<file path="config.mk">
export PLATFORM = ihp-sg13g2
export DESIGN_NAME = rf_arbiter_flat
export DESIGN_NICKNAME = d
export VERILOG_FILES = /design/src/rtl/rf_arbiter_if.sv /design/src/rtl/rf_arbiter.sv /design/src/flat_wrapper.sv
export SDC_FILE = /design/constraint.sdc
export NUM_CORES = 1
export LEC_CHECK = 0
export BUFFER_PORTS_ARGS = -buffer_cell sg13g2_buf_2
export CAP_MARGIN = 40
export CORE_UTILIZATION = 50
export DETAILED_ROUTE_END_ITERATION = 10
export GPL_TIMING_DRIVEN = 0
export PLACE_DENSITY = 0.95
export SLEW_MARGIN = 20
export SYNTH_ARGS = -nofsm -noshare
export SYNTH_HDL_FRONTEND = slang
export SYNTH_SLANG_ARGS = --single-unit
</file>
<file path="constraint.sdc">
create_clock -name clk -period 4.25 [get_ports clk]
set_input_delay 0.425 -clock clk [delete_from_list [all_inputs] [get_ports clk]]
set_output_delay 0.425 -clock clk [all_outputs]
set_load 0.01 [all_outputs]
</file>
<file path="src/rtl/rf_arbiter_if.sv">
// rf_arbiter_if: requester ports and regfile control bundle for rf_arbiter.
interface rf_arbiter_if #(
    parameter int AW = 3,
    parameter int DW = 32,
    parameter int MW = 4
);
    logic          spi_req, spi_we, spi_gnt, spi_rvalid;
    logic [AW-1:0] spi_addr;
    logic [DW-1:0] spi_wdata, spi_rdata;
    logic [MW-1:0] spi_wmask;
    logic          core_req, core_we, core_gnt, core_rvalid;
    logic [AW-1:0] core_addr;
    logic [DW-1:0] core_wdata, core_rdata;
    logic [MW-1:0] core_wmask;
    logic [AW-1:0] rf_addr;
    logic          rf_we, busy;
    logic [DW-1:0] rf_wdata, rf_rdata;
    logic [MW-1:0] rf_wmask;
    modport master (
        output spi_req, spi_we, spi_addr, spi_wdata, spi_wmask,
        output core_req, core_we, core_addr, core_wdata, core_wmask, rf_rdata,
        input  spi_gnt, spi_rvalid, spi_rdata, core_gnt, core_rvalid, core_rdata,
        input  rf_addr, rf_we, rf_wdata, rf_wmask, busy
    );
    modport slave (
        input  spi_req, spi_we, spi_addr, spi_wdata, spi_wmask,
        input  core_req, core_we, core_addr, core_wdata, core_wmask, rf_rdata,
        output spi_gnt, spi_rvalid, spi_rdata, core_gnt, core_rvalid, core_rdata,
        output rf_addr, rf_we, rf_wdata, rf_wmask, busy
    );
endinterface

</file>
<file path="src/rtl/rf_arbiter.sv">
// rf_arbiter: shares the single-port config regfile between SPI and core, SPI priority with core anti-starvation.
module rf_arbiter #(
    parameter int AW       = 3,
    parameter int DW       = 32,
    parameter int MW       = 4,
    parameter int MAX_WAIT = 4
) (
    input logic        clk,
    input logic        rst,
    rf_arbiter_if.slave bus
);
    localparam logic [1:0] IDLE  = 2'd0;
    localparam logic [1:0] ISSUE = 2'd1;
    localparam logic [1:0] RDATA = 2'd2;
    localparam logic [3:0] WMAX  = 4'(MAX_WAIT);

    logic [1:0]    state;
    logic [3:0]    wait_cnt;
    logic          owner;
    logic          idle, core_win, spi_win, grant, w_we;
    logic [AW-1:0] w_addr;
    logic [DW-1:0] w_wdata;
    logic [MW-1:0] w_wmask;

    // grants are combinational in IDLE; masked during reset so all outputs read 0
    assign idle     = state == IDLE && !rst;
    assign core_win = idle && bus.core_req && (wait_cnt == WMAX || !bus.spi_req);
    assign spi_win  = idle && bus.spi_req && !core_win;
    assign grant    = core_win || spi_win;
    assign w_we     = core_win ? bus.core_we    : bus.spi_we;
    assign w_addr   = core_win ? bus.core_addr  : bus.spi_addr;
    assign w_wdata  = core_win ? bus.core_wdata : bus.spi_wdata;
    assign w_wmask  = core_win ? bus.core_wmask : bus.spi_wmask;

    assign bus.spi_gnt  = spi_win;
    assign bus.core_gnt = core_win;
    assign bus.busy     = state != IDLE;

    // the rf_* registers double as the latched request; rf_we in ISSUE selects write vs read
    always_ff @(posedge clk or posedge rst) begin
        if (rst) begin
            state           <= IDLE;
            wait_cnt        <= '0;
            owner           <= 1'b0;
            bus.rf_addr     <= '0;
            bus.rf_we       <= 1'b0;
            bus.rf_wdata    <= '0;
            bus.rf_wmask    <= '0;
            bus.spi_rvalid  <= 1'b0;
            bus.core_rvalid <= 1'b0;
            bus.spi_rdata   <= '0;
            bus.core_rdata  <= '0;
        end else begin
            bus.rf_we       <= grant && w_we;
            bus.rf_wdata    <= grant && w_we ? w_wdata : '0;
            bus.rf_wmask    <= grant && w_we ? w_wmask : '0;
            bus.spi_rvalid  <= state == RDATA && !owner;
            bus.core_rvalid <= state == RDATA && owner;
            if (grant) bus.rf_addr <= w_addr;
            if (grant) owner <= core_win;
            if (state == RDATA && owner) bus.core_rdata <= bus.rf_rdata;
            if (state == RDATA && !owner) bus.spi_rdata <= bus.rf_rdata;
            if (core_win) wait_cnt <= '0;
            else if (idle && bus.core_req && wait_cnt != WMAX) wait_cnt <= wait_cnt + 4'd1;
            state <= grant ? ISSUE : state == ISSUE ? (bus.rf_we ? IDLE : RDATA) : IDLE;
        end
    end
endmodule

</file>
<file path="src/flat_wrapper.sv">
// flat-port wrapper written by rule: the top's interface ports become plain ports
module rf_arbiter_flat 
#(
    parameter int AW       = 3,
    parameter int DW       = 32,
    parameter int MW       = 4,
    parameter int MAX_WAIT = 4
)
  (clk, rst, bus_spi_req, bus_spi_we, bus_spi_addr, bus_spi_wdata, bus_spi_wmask, bus_core_req, bus_core_we, bus_core_addr, bus_core_wdata, bus_core_wmask, bus_rf_rdata, bus_spi_gnt, bus_spi_rvalid, bus_spi_rdata, bus_core_gnt, bus_core_rvalid, bus_core_rdata, bus_rf_addr, bus_rf_we, bus_rf_wdata, bus_rf_wmask, bus_busy);
  rf_arbiter_if #(.AW(AW), .DW(DW), .MW(MW)) bus_i ();
  input logic clk;
  input logic rst;
  input wire logic [$bits(bus_i.spi_req)-1:0] bus_spi_req;
  input wire logic [$bits(bus_i.spi_we)-1:0] bus_spi_we;
  input wire logic [$bits(bus_i.spi_addr)-1:0] bus_spi_addr;
  input wire logic [$bits(bus_i.spi_wdata)-1:0] bus_spi_wdata;
  input wire logic [$bits(bus_i.spi_wmask)-1:0] bus_spi_wmask;
  input wire logic [$bits(bus_i.core_req)-1:0] bus_core_req;
  input wire logic [$bits(bus_i.core_we)-1:0] bus_core_we;
  input wire logic [$bits(bus_i.core_addr)-1:0] bus_core_addr;
  input wire logic [$bits(bus_i.core_wdata)-1:0] bus_core_wdata;
  input wire logic [$bits(bus_i.core_wmask)-1:0] bus_core_wmask;
  input wire logic [$bits(bus_i.rf_rdata)-1:0] bus_rf_rdata;
  output wire logic [$bits(bus_i.spi_gnt)-1:0] bus_spi_gnt;
  output wire logic [$bits(bus_i.spi_rvalid)-1:0] bus_spi_rvalid;
  output wire logic [$bits(bus_i.spi_rdata)-1:0] bus_spi_rdata;
  output wire logic [$bits(bus_i.core_gnt)-1:0] bus_core_gnt;
  output wire logic [$bits(bus_i.core_rvalid)-1:0] bus_core_rvalid;
  output wire logic [$bits(bus_i.core_rdata)-1:0] bus_core_rdata;
  output wire logic [$bits(bus_i.rf_addr)-1:0] bus_rf_addr;
  output wire logic [$bits(bus_i.rf_we)-1:0] bus_rf_we;
  output wire logic [$bits(bus_i.rf_wdata)-1:0] bus_rf_wdata;
  output wire logic [$bits(bus_i.rf_wmask)-1:0] bus_rf_wmask;
  output wire logic [$bits(bus_i.busy)-1:0] bus_busy;
  assign bus_i.spi_req = bus_spi_req;
  assign bus_i.spi_we = bus_spi_we;
  assign bus_i.spi_addr = bus_spi_addr;
  assign bus_i.spi_wdata = bus_spi_wdata;
  assign bus_i.spi_wmask = bus_spi_wmask;
  assign bus_i.core_req = bus_core_req;
  assign bus_i.core_we = bus_core_we;
  assign bus_i.core_addr = bus_core_addr;
  assign bus_i.core_wdata = bus_core_wdata;
  assign bus_i.core_wmask = bus_core_wmask;
  assign bus_i.rf_rdata = bus_rf_rdata;
  assign bus_spi_gnt = bus_i.spi_gnt;
  assign bus_spi_rvalid = bus_i.spi_rvalid;
  assign bus_spi_rdata = bus_i.spi_rdata;
  assign bus_core_gnt = bus_i.core_gnt;
  assign bus_core_rvalid = bus_i.core_rvalid;
  assign bus_core_rdata = bus_i.core_rdata;
  assign bus_rf_addr = bus_i.rf_addr;
  assign bus_rf_we = bus_i.rf_we;
  assign bus_rf_wdata = bus_i.rf_wdata;
  assign bus_rf_wmask = bus_i.rf_wmask;
  assign bus_busy = bus_i.busy;
  rf_arbiter #(.AW(AW), .DW(DW), .MW(MW), .MAX_WAIT(MAX_WAIT)) u_core (.clk(clk), .rst(rst), .bus(bus_i));
endmodule
</file>
== Word-level counts from Yosys, hierarchy flattened ==
Cells that the tools add are included.
Word-level totals
  ROM bits: 0
  latch bits: 0
  bits in registers: 113
  RAM bits: 0
  output and inout port bits: 109
  logic and storage cells: 45
  input port bits: 116
  memories: 0
Operators by class
  reduce and logical (&&, ||, !) cells: 18
  mux-type cells: 11
  $mul: 0
  shifts and indexed selects: 0
  div/mod/pow operators: 0
  $lt $le $gt $ge: 0
  add/subtract/negate cells: 1
  bitwise logic cells: 0
  equal/unequal tests: 4
Operators with widths (number)
  $mux W32: 2
  $mux W4: 4
  $logic_and A1 B1 Y1: 9
  $mux W2: 3
  $add A4 B1 Y4 const B: 1
  $eq A4 B3 Y1 const B: 1
  $logic_not A1 Y1: 4
  $ne A4 B3 Y1 const B: 1
  $reduce_bool A2 Y1: 2
  $mux W3: 1
  $eq A2 B1 Y1 const B: 1
  $eq A2 B2 Y1 const B: 1
  $logic_not A2 Y1: 1
  $logic_or A1 B1 Y1: 2
  $mux W1: 1

== Longest topological paths before layout ==
Gate-level depths: netlist of the first run.
  word-level depth: 9
  gate-level depth with buffers: 7
  depth with buffers taken out: 4

== Least setup slack after synthesis of the first run ==
OpenSTA, ideal clock, no wires.
  path kind: input-to-output
  start point: in rst
  end point: out bus_core_gnt
  path buffers: 2
  data arrival time: 1018 ps
  setup slack: 2807 ps
  stages: 6
  path through: nor3_2 -> and2_2 -> nand2_2 -> buf_4 -> buf_8 -> inv_1
On the way
  cells in the longest elaborated chain, start to end: 4
RTL lines
  start: declaration: RTL line flat_wrapper.sv:12  | input logic rst;
  $logic_not A1 Y1: RTL line rf_arbiter.sv:26  | assign idle = state == IDLE && !rst;
  $logic_and A1 B1 Y1: RTL line rf_arbiter.sv:26
  $logic_and A1 B1 Y1 (2 in series): RTL line rf_arbiter.sv:27  | assign core_win = idle && bus.core_req && (wait_cnt == WMAX || !bus.spi_req);
  end: declaration: RTL line flat_wrapper.sv:27  | output wire logic [$bits(bus_i.core_gnt)-1:0] bus_core_gnt;
Every way passes these cells.

== Worst setup path after layout of the first run ==
  start point: reg u_core.state[1]
  end point: out bus_core_gnt
On the way
  cells in the longest elaborated chain, start to end: 4
RTL lines
  start: declaration: RTL line rf_arbiter.sv:17  | logic [1:0] state;
  start signal: assignment: RTL line rf_arbiter.sv:65  | state <= grant ? ISSUE : state == ISSUE ? (bus.rf_we ? IDLE : RDATA) : IDLE;
  $logic_not A2 Y1: RTL line rf_arbiter.sv:26
  $logic_and A1 B1 Y1: RTL line rf_arbiter.sv:26
  $logic_and A1 B1 Y1 (2 in series): RTL line rf_arbiter.sv:27
Every way passes these cells.

==> summary.md, run 1 <==
| Metric | Value |
|---|---|
| Outcome | `finished, violations left` |
| Failing checks | `max-fanout violations` |
| Skew-Pair Late Insertion Delay | `420 ps` |
| CP startpoint | `u_core.state[1]$_DFF_PP0_` |
| WP data required | `between 3000 and 4000 ps` |
| Internal power | `~2.8 mW` |
| Antenna-violating nets left | `0` |
| Nets@finish | `~790` |
| Worst Setup End Kind | `primary output` |
| NetSw | `0.7942 mW` |
| # Taps | `0` |
| Data arrival time of the worst path | `1660 ps` |
| Slowest stage cell, crit path | `nor3_2` |
| Drt initial violations | `~220` |
| Skew final | `between 7 and 8 ps` |
| Total Routed Length | `23,000 um` |
| Simple-gate share of the synthesized area | `a little over a tenth` |
| RSZ-0062 raised after global routing | `no` |
| Grt ovf | `0` |
| Mapped Area | `approximately 0.0088 mm2` |
| Cts hold-fix bufs | `0` |
| Vias in the first global route | `4,148` |
| Total of warnings raised by yosys | `1` |
| Crit-path max cell delay | `220 ps` |
| Max-slew violation count | `0` |
| DR vias/cell | `5.701` |
| Largest net degree at the start of global routing | `17` |
| Crit path kind | `reg2out` |
| Postcts setup bufs | `0` |
| Final setup viols | `0` |
| Min-delay src | `bus_spi_addr[2]` |
| Initial antenna violation count | `0` |
| First-pass GRT wire length | `33,830 um` |
| Synthesized flop and latch total | `between 100 and 150` |
| Cell Pwr Density | `303.8 mW/mm2` |
| Slew at the pin closest to its max-slew limit | `between 300 and 400 ps` |
| Area of the die | `0.02800 mm2` |
| Leakage Power | `418.3 nW` |
| IO Port Bufs | `224` |
| Die width | `around 170 um` |
| Avg Cell Area, Syn | `between 20 and 25 um2` |
| Comb pwr share | `19.3%` |
| Fin crit period | `around 2100 ps` |
| Vias | `3,928` |
| FP Rows | `34` |
| Startpoint types | `register` |
| Max FO, Critical Path | `8` |
| R2R Path Start | `u_core.wait_cnt[0]$_DFFE_PP0P_` |
| Wire length per cell | `33.39 um` |
| Fin Setup TNS | `0 ps` |
| Most common cell after layout, fill and taps aside | `buf_2` |
| Most frequent cells in the layout | `buf_2 (236), dfrbpq_1 (113), mux2_1 (101)` |
| Final HPWL DP | `17,800 um` |
| Clock buffer depth | `3` |
| Tcrit/Tclk final | `slightly below 50%` |
| Pins over their fanout limit | `1` |
| Hold slack | `between 150 and 200 ps` |
| CTS H-tree lvls | `5` |
| Syn_nets | `480` |
| Post-Layout Inst Area | `0.01200 mm2` |
| Detailed-route DRC error count | `0` |
| Post-synthesis compound-gate area fraction | `2.072%` |
| Max cap viols | `0` |
| Unique masters post-synth | `22` |
| Antenna Cells | `0` |
| Max_slew headroom | `87.79%` |
| Core area | `0.01696 mm2` |
| Xor/xnor share of the synthesized area | `0%` |
| GRT Util Overall | `between 10 and 15%` |
| Pwr Total | `3.644 mW` |
| Pre-antenna DRT Iters | `4` |
| Place WS | `between 2000 and 2500 ps` |
| Post-DP Area | `roughly 0.011 mm2` |
| Initial core utilization | `about half` |
| Top Ports | `225` |
| Area delta synth->final | `36.99%` |
| Gate Count Post-Synth | `364` |
| Cts repair resizes | `0` |
| Sequential area share after synthesis | `63.22%` |
| Critical-path cell list | `nor3_2 -> and2_2 -> nand2_2 -> buf_4 -> buf_1 -> buf_8 -> inv_1 -> buf_2` |
| Clock-pin transition on the worst setup and hold timing paths | `40 ps` |
| Reg power frac | `55.6%` |
| Chip Height | `167.3 um` |
| Final worst setup slack | `2170 ps` |
| Share of layout cells above drive strength 1 | `42.67%` |
| Fin. Hold Viols | `0` |
| Clock Sinks | `between 100 and 150` |
| Peak VDD IR | `2460 uV` |
| Main combinational cell family by area after synthesis | `multiplexers` |
| Clk network pwr share | `25.1%` |
| TritonCTS clock tree | `done` |
| Net Sw Frac | `between 20% and 30%` |
| Cell chosen for the clock root | `buf_4` |
| Mux cell area share after synthesis | `20.93%` |
| FILL cells | `just under 700` |
| Fmax | `approximately 480 MHz` |
| Hold Crit Class | `in2reg` |
| Final RePlAce weighted congestion | `0.6139` |
| CTS buffer count | `around 50` |
metal layers:
metal / vias up / global-route usage (%) / wire (um)
Metal1: 1969 / - / -
Metal2: 1864 / 28.19 / 12320
Metal3: 95 / 16.87 / 10260
Metal4: 0 / 0.03251 / 422
Metal5: - / 0 / 0
flip-flops by register name (all words and copies together), names as in the netlist:
| name | cells |
|---|---|
| u_core.owner | 1 |
| u_core.bus.rf_wdata | 32 |
| u_core.bus.rf_wmask | 4 |
| u_core.state | 2 |
| u_core.bus.core_rvalid | 1 |
| u_core.bus.rf_we | 1 |
| u_core.bus.core_rdata | 32 |
| u_core.bus.spi_rvalid | 1 |
| u_core.bus.spi_rdata | 32 |
| u_core.bus.rf_addr | 3 |
| u_core.wait_cnt | 4 |
cell type report:
class | count | area [um2] | area share [%]
Sequential cell | 113 | 5536 | 46.15
Multi-Input combinational cell | 223 | 2972 | 24.78
Timing Repair Buffer | 261 | 2301 | 19.18
Clock buffer | 49 | 856.4 | 7.140
Buffer | 20 | 205.0 | 1.709
Clock inverter | 15 | 81.65 | 0.6807
Inverter | 8 | 43.55 | 0.3630
power groups by stage:
stage / Combinational [mW] / Sequential, mW / Clock (mW)
4_1_cts: 0.708 / 2.03 / 0.919
6_report: 0.703 / 2.03 / 0.914
5_1_grt: 0.748 / 2.05 / 0.979
3_3_place_gp: 0.662 / 2.02 / 0
2_1_floorplan: 0.255 / 2.08 / 0
3_5_place_dp: 0.693 / 2.03 / 0
stage by stage:
stage,utilization (%),cells
after floorplan,-,364
after global routing,70.71,689
final,70.71,689
after global placement,63.59,588
after detailed placement,65.18,625
after CTS,70.71,689
worst max-delay path: cells and delay by family (launching register included):
family	cells	cell delay (ps)
simple gates	3	480
buf+inv	5	550
flops	1	210
synthesized netlist by cell type:
library cell  number  area [um2]
nand2_1            6       43.55
o21ai_1           10       90.72
or2_1              1       9.072
dfrbpq_1         113        5536
nand2_2            1       10.89
buf_2             12       108.9
nor3_1             2       18.14
inv_1              8       43.55
mux2_1           101        1833
buf_8              1       23.59
a21o_1             5       63.50
nor3_2             3       48.99
a21oi_1            3       27.22
and2_1            74       671.3
or3_1              1       12.70
nand3_1            7       63.50
buf_4              3       43.55
or4_1              1       14.52
buf_1              4       29.03
and2_2             1       10.89
nor2b_1            2       18.14
nor2_1             5       36.29
path summary, 6_finish.rpt:
path	slack (ps)	cells past startpoint	to
max reg2reg	2630	8	u_core.bus.rf_wdata[25]$_DFF_PP0_
min reg2reg	270	1	u_core.state[1]$_DFF_PP0_
max	2170	8	bus_core_gnt
min in group asynchronous	530	4	u_core.wait_cnt[0]$_DFFE_PP0P_
max in group asynchronous	2980	7	u_core.bus.core_rdata[23]$_DFFE_PP0P_
min	190	2	u_core.bus.rf_addr[2]$_DFFE_PP0P_
cells by family (layout without fill, tap and decap cells):
logic type             Yosys count  count (layout)
AOI/OAI and AO/OA               18              18
buffers and inverters           28             353
muxes                          101             101
DFF                            113             113
and+or+nand+nor                104             104
(Power assumes the default switching activity.)
==> inputs of run 2 (changes only) <==
CORE_UTILIZATION = 44   (was 50)
PLACE_DENSITY = 0.89   (was 0.95)
clock period = 1.9 ns   (was 4.25 ns; I/O delays follow)
==> run 2 against run 1 <==
The run still ends with max-fanout violations unresolved. Largest power group unchanged. Clock skew hardly changed. Design area is 5.9% higher. Routed wire length is 2.6% lower. Worst setup slack worse by 2000 ps. Combinational power is 120% higher. Flip-flop and latch count stayed put. Hold slack worse by 170 ps. Global-route usage is 1.2 points lower. Sequential share of layout area is 2.6 points lower. Total power grew to 2.6 times the previous value. Core utilization is 4.3 points lower.
==> summary.md, run 2 (synthesized netlist as in run 1, its figures left out) <==
| Metric | Value |
|---|---|
| Cts hold-fix bufs | `0 (unchanged)` |
| Post-DP Area | `0.01107 mm2 (about the same)` |
| Place WS | `311.0 ps (-2028 ps)` |
| Clk network pwr share | `36.5% (+11 points)` |
| Crit-path max cell delay | `220 ps (about the same)` |
| Detailed-route DRC error count | `0 (unchanged)` |
| Antenna-violating nets left | `0 (unchanged)` |
| Fin Setup TNS | `0 ps (unchanged)` |
| Hold Crit Class | `in2reg` |
| Internal power | `7.629 mW (+170%)` |
| Area delta synth->final | `45.05%` |
| TritonCTS clock tree | `done` |
| Final RePlAce weighted congestion | `0.6157 (+0.29%)` |
| Data arrival time of the worst path | `1580 ps (-80 ps)` |
| Leakage Power | `535.1 nW (+28%)` |
| Slew at the pin closest to its max-slew limit | `278.7 ps (-27.56 ps)` |
| WP data required | `1710 ps (-2120 ps)` |
| Worst Setup End Kind | `primary output` |
| Final HPWL DP | `17,560 um (-1.4%)` |
| FP Rows | `36 (+5.9%)` |
| Final setup viols | `0 (unchanged)` |
| NetSw | `1.953 mW (+150%)` |
| Pins over their fanout limit | `1 (unchanged)` |
| Max-slew violation count | `0 (unchanged)` |
| Metal3 WL | `10,540 um (+2.7%)` |
| Pre-antenna DRT Iters | `4 (unchanged)` |
| Clock Sinks | `113 (unchanged)` |
| Total Routed Length | `22,410 um (-2.6%)` |
| Metal2 Routed Length | `11,580 um (-6.0%)` |
| Biggest registers after layout | `u_core.bus.core_rdata x32, u_core.bus.rf_wdata x32, u_core.bus.spi_rdata x32` |
| Clock buffer depth | `3 (unchanged)` |
| Largest net degree at the start of global routing | `17 (unchanged)` |
| Slowest stage cell, crit path | `dfrbpq_1` |
| GRT Util Overall | `9.780% (-1.2 points)` |
| Outcome | `finished, violations left` |
| Top Layer Used | `Metal4` |
| Initial antenna violation count | `0 (unchanged)` |
| Fin. Hold Viols | `0 (unchanged)` |
| Fmax | `between 500 and 600 MHz` |
| Tcrit/Tclk final | `93.00%` |
| RSZ-0062 raised after global routing | `no` |
| Crit path kind | `reg2out` |
| DR vias/cell | `5.550 (-2.7%)` |
| Chip Height | `176.1 um (+5.2%)` |
| Startpoint types | `register` |
| # Taps | `0 (unchanged)` |
| Post-Layout Inst Area | `0.01270 mm2 (+5.9%)` |
| Cell chosen for the clock root | `buf_8` |
| Vias | `3,846 (-2.1%)` |
| Area of the die | `0.03100 mm2 (+11%)` |
| Grt ovf | `0 (unchanged)` |
| Final worst setup slack | `133.0 ps (-2037 ps)` |
| Reg power frac | `47.2% (-8.4 points)` |
| Max FO, Critical Path | `8 (unchanged)` |
| Skew final | `8.068 ps (+0.1429 ps)` |
| Max cap viols | `0 (unchanged)` |
| Most common cell after layout, fill and taps aside | `buf_2` |
| Net Sw Frac | `20.38% (-1.4 points)` |
| Metal4 wire len | `293 um (-31%)` |
| Cell Pwr Density | `754.5 mW/mm2 (+150%)` |
| Critical-path cell list | `nor2b_1 -> a21o_1 -> nand2_2 -> buf_4 -> buf_1 -> buf_8 -> inv_1 -> buf_2` |
| Pwr Total | `9.583 mW (+160%)` |
| Peak VDD IR | `16,680 uV (+580%)` |
| Max_slew headroom | `88.89% (+1.1 points)` |
| CTS H-tree lvls | `5 (unchanged)` |
| Cts repair resizes | `0 (unchanged)` |
| Fin crit period | `1767 ps` |
| Vias in the first global route | `4,252 (+2.5%)` |
| Most frequent cells in the layout | `buf_2 (236), dfrbpq_1 (113), mux2_1 (101)` |
| First-pass GRT wire length | `33,420 um (-1.2%)` |
| Comb pwr share | `16.3% (-3.0 points)` |
| Antenna Cells | `0 (unchanged)` |
| Failing checks | `max-fanout violations` |
| Postcts setup bufs | `0 (unchanged)` |
| Skew-Pair Late Insertion Delay | `370 ps (-50 ps)` |
| IO Port Bufs | `224 (unchanged)` |
| Top Ports | `225 (unchanged)` |
| Clock-pin transition on the worst setup and hold timing paths | `20 ps (-20 ps)` |
| CTS buffer count | `49 (unchanged)` |
| Drt initial violations | `231 (+6.5%)` |
| Initial core utilization | `45.75% (-5.9 points)` |
| Wire length per cell | `32.33 um (-3.2%)` |
| Share of layout cells above drive strength 1 | `42.57% (-0.10 points)` |
| Core area | `0.01914 mm2 (+13%)` |
| Nets@finish | `796 (+0.51%)` |
| Reg2Reg Setup Slack | `310 ps (-2320 ps)` |
| Die width | `176.1 um (+5.2%)` |
==> run 2: changes by cell type in the layout (fill, tap and decap cells not counted) <==
cell / change
inv_2: +1
inv_1: -1
buf_8: +17
dlygate4sd3_1: +3
buf_4: -33
buf_16: +16
buf_1: +1
==> run 2: final cells by class <==
class | instances | area [um2]
clock buffer | 49 | 1504
inverter | 8 | 45.36
sequential | 113 | 5536
clock inverter | 15 | 81.65
timing repair buffer | 265 | 2357
buffer | 20 | 205.0
multi-input combinational | 223 | 2972
fill | 812 | 6437
==> run 2: path summary, 6_finish.rpt <==
path,cells after the start,start,endpoint
worst max-delay path,8,u_core.wait_cnt[2]$_DFFE_PP0P_,bus_core_gnt
worst max register to register,8,u_core.wait_cnt[0]$_DFFE_PP0P_,u_core.bus.rf_wdata[27]$_DFF_PP0_
max in group asynchronous,6,rst,u_core.bus.rf_wdata[0]$_DFF_PP0_
worst min-delay path,2,bus_spi_addr[0],u_core.bus.rf_addr[0]$_DFFE_PP0P_
worst min register to register,1,u_core.bus.rf_we$_DFF_PP0_,u_core.state[1]$_DFF_PP0_
min in group asynchronous,4,rst,u_core.bus.core_rdata[9]$_DFFE_PP0P_
==> run 2: critical path: cells and delay by family (launching register included) <==
kind	cells	cell delay [ps]
AOI/OAI and AO/OA	1	200
buffers and inverters	5	540
DFF	1	220
and+or+nand+nor	2	260
==> run 2: through the flow <==
| stage | util, % | hold slack, ps | std cells |
|---|---|---|---|
| 3_5_place_dp | 57.82 | 256.4 | 626 |
| 5_1_grt | 66.36 | 0.2581 | 693 |
| 6_report | 66.36 | 21.56 | 693 |
| 3_3_place_gp | 56.38 | 257.6 | 588 |
| 2_1_floorplan | - | 259.1 | 364 |
| 4_1_cts | 66.11 | 3.230 | 690 |
==> run 2: power groups by stage <==
stage	registers, mW	logic (mW)	clock network, mW
6_report	4.52	1.56	3.50
5_1_grt	4.57	1.68	3.66
4_1_cts	4.53	1.57	3.51
3_5_place_dp	4.53	1.55	0
3_3_place_gp	4.50	1.49	0
2_1_floorplan	4.63	0.569	0
==> run 2: layer usage <==
layer	vias up	GRT usage, %
Metal2	1819	23.83
Metal4	0	0.1312
Metal3	55	15.99
Metal5	-	0
Metal1	1972	-
==> inputs of run 3 (changes only) <==
CELL_PAD_IN_SITES_DETAIL_PLACEMENT = 1   (was unset)
CELL_PAD_IN_SITES_GLOBAL_PLACEMENT = 2   (was unset)
CORE_UTILIZATION = 30   (was 44)
PLACE_DENSITY = 0.9   (was 0.89)
==> run 3 against run 2 <==
The run still ends with max-fanout violations unresolved. Flip-flop and latch count unchanged. Clock-buffer cell count did not move. Critical path depth is 1 higher. Clock power about the same. Hold slack worse by 6.1 ps. Fmax decreased by 1.6%. Core utilization fell by 20 points.
==> summary.md, run 3 (synthesized netlist as in run 1, its figures left out) <==
| Metric | Value |
|---|---|
| Outcome | `finished, violations left` |
| Failing checks | `max-fanout violations` |
| Max cap viols | `0 (unchanged)` |
| Slew at the pin closest to its max-slew limit | `314.5 ps (+35.86 ps)` |
| Max FO, Critical Path | `8 (unchanged)` |
| CTS H-tree lvls | `5 (unchanged)` |
| Pins over their fanout limit | `1 (unchanged)` |
| Startpoint types | `register` |
| Worst Setup End Kind | `primary output` |
| Skew-Pair Late Insertion Delay | `370 ps (about the same)` |
| Most frequent cells in the layout | `buf_2 (238), dfrbpq_1 (113), mux2_1 (101)` |
| Nets@finish | `824 (+3.5%)` |
| Fmax | `557.1 MHz (-1.6%)` |
| Detailed-route DRC error count | `0 (unchanged)` |
| Cell Pwr Density | `736.5 mW/mm2 (-2.4%)` |
| Fin. Hold Viols | `0 (unchanged)` |
| Reg2Reg Setup Slack | `310 ps (about the same)` |
| Skew final | `5.621 ps (-2.446 ps)` |
| Wire length per cell | `36.27 um (+12%)` |
| Crit path buf inv count | `6 (+1)` |
| Area of the die | `0.04237 mm2 (+37%)` |
| Crit-path max cell delay | `230 ps (about the same)` |
| Drt initial violations | `150 (-35%)` |
| Pre-antenna DRT Iters | `4 (unchanged)` |
| Grt ovf | `0 (unchanged)` |
| Comb pwr share | `16.9% (+0.6 points)` |
| CP top delay family | `buffers and inverters` |
| Initial antenna violation count | `0 (unchanged)` |
| Vias | `4,069 (+5.8%)` |
| Chip Height | `205.8 um (+17%)` |
| Tcrit/Tclk final | `94.47% (+1.5 points)` |
| Fin crit period | `1795 ps (+28.04 ps)` |
| Core area | `0.02834 mm2 (+48%)` |
| Clk network pwr share | `36.3% (-0.2 points)` |
| Hold Crit Class | `in2reg` |
| Data arrival time of the worst path | `1610 ps (+30 ps)` |
| NetSw | `2.020 mW (+3.4%)` |
| Final RePlAce weighted congestion | `0.6179 (+0.36%)` |
| GRT Util Overall | `7.802% (-2.0 points)` |
| Antenna-violating nets left | `0 (unchanged)` |
| Biggest registers after layout | `u_core.bus.core_rdata x32, u_core.bus.rf_wdata x32, u_core.bus.spi_rdata x32` |
| CTS buffer count | `49 (unchanged)` |
| Clock Sinks | `113 (unchanged)` |
| Max-slew violation count | `0 (unchanged)` |
| Cell mode on critical path | `buf_2` |
| Antenna Cells | `0 (unchanged)` |
| Internal power | `7.663 mW (+0.44%)` |
| Metal2 Routed Length | `13,540 um (+17%)` |
| Final HPWL DP | `19,990 um (+14%)` |
| Clock buffer depth | `3 (unchanged)` |
| Largest net degree at the start of global routing | `17 (unchanged)` |
| Area delta synth->final | `50.17%` |
| Crit path kind | `reg2out` |
| FP Rows | `44 (+22%)` |
| WP data required | `1710 ps (about the same)` |
| Net Sw Frac | `20.86% (+0.48 points)` |
| Cell chosen for the clock root | `buf_8` |
| # Taps | `0 (unchanged)` |
| Max_slew headroom | `87.46% (-1.4 points)` |
| Hold slack | `15.44 ps (-6.119 ps)` |
| Final core utilization | `46.40% (-20 points)` |
| IO Port Bufs | `224 (unchanged)` |
| Critical-path cell list | `nor2_1 -> a21o_2 -> nand2_2 -> buf_4 -> buf_2 -> buf_8 -> buf_2 -> inv_1 -> buf_2` |
| Total Routed Length | `26,150 um (+17%)` |
| Top Ports | `225 (unchanged)` |
| Reg power frac | `46.8% (-0.4 points)` |
| First-pass GRT wire length | `35,940 um (+7.6%)` |
| Peak VDD IR | `10,750 uV (-36%)` |
| DR vias/cell | `5.644 (+1.7%)` |
| Share of layout cells above drive strength 1 | `41.47% (-1.1 points)` |
| Initial core utilization | `30.90% (-15 points)` |
| Clock-pin transition on the worst setup and hold timing paths | `30 ps (about the same)` |
| Leakage Power | `1004 nW (+88%)` |
| Final setup viols | `0 (unchanged)` |
| Vias in the first global route | `4,425 (+4.1%)` |
| Metal3 WL | `12,180 um (+16%)` |
| TritonCTS clock tree | `done` |
| Most common cell after layout, fill and taps aside | `buf_2` |
| Slowest stage cell, crit path | `dfrbpq_1` |
| Metal4 wire len | `427 um (+46%)` |
| Die width | `205.8 um (+17%)` |
run 3: cell count changes in the layout (fill, tap and decap cells not counted), sizes merged:
cell | previous run | this run
dlygate4sd3 | 3 | 29
buf | 331 | 333
run 3: final cells by class:
class,count,area (um2)
multi-input combinational,223,2977
inverter,8,45.36
buffer,20,205.0
clock buffer,49,1504
clock inverter,15,81.65
timing repair buffer,293,2800
sequential,113,5536
fill,1825,15190
run 3: metrics by stage:
stage	setup TNS, ps	cell area [um2]	std cells	worst slack [ps]	power, mW
2_1_floorplan	0	8758	364	512.0	5.198
3_3_place_gp	0	10790	588	54.34	6.016
3_5_place_dp	0	11070	627	168.6	6.097
4_1_cts	0	12750	697	5.611	9.654
5_1_grt	-15.87	13150	721	-15.87	10.04
6_report	0	13150	721	105.0	9.685
run 3: power groups by stage:
| stage | Sequential (mW) | Clock (mW) | Combinational, mW |
|---|---|---|---|
| floorplan | 4.63 | 0 | 0.569 |
| global placement | 4.50 | 0 | 1.51 |
| detailed placement | 4.53 | 0 | 1.57 |
| CTS | 4.52 | 3.54 | 1.59 |
| global route | 4.59 | 3.69 | 1.76 |
| finish | 4.53 | 3.51 | 1.64 |
run 3: worst register-to-register path, stage delays in order, from the launching register on:
cell and delay (ps):
dfrbpq_1 210, or3_1 160, buf_2 120, nor3_2 100, buf_4 120, buf_1 180
buf_2 150, buf_1 190, and2_1 140, mux2_1 100
run 3: timing repair:
item | 4_1_cts | 5_1_grt
resized for setup | 2 | 2
hold buffers | 5 | 24
setup buffers | 1 | 0
hold endpoints to repair | 6 | 44
endpoints found under the setup margin | 1 | 1
pin swaps | 1 | 0
run 3: path summary, 6_finish.rpt:
kind	depth (start not counted)	from	endpoint
setup / recovery	9	u_core.wait_cnt[0]$_DFFE_PP0P_	bus_core_gnt
hold / removal	2	bus_spi_addr[1]	u_core.bus.rf_addr[1]$_DFFE_PP0P_
setup reg to reg	9	u_core.state[1]$_DFF_PP0_	u_core.bus.rf_wdata[23]$_DFF_PP0_
hold reg to reg	1	u_core.bus.rf_we$_DFF_PP0_	u_core.state[1]$_DFF_PP0_
max in group asynchronous	5	rst	u_core.bus.rf_wdata[10]$_DFF_PP0_
min in group asynchronous	3	rst	u_core.bus.rf_wdata[3]$_DFF_PP0_
run 3: metal layers:
layer | part of all wire [%] | global-route usage, %
Metal2 | 52 | 18.65
Metal4 | 1.6 | 0.06295
Metal3 | 47 | 13.04
Metal5 | 0 | 0
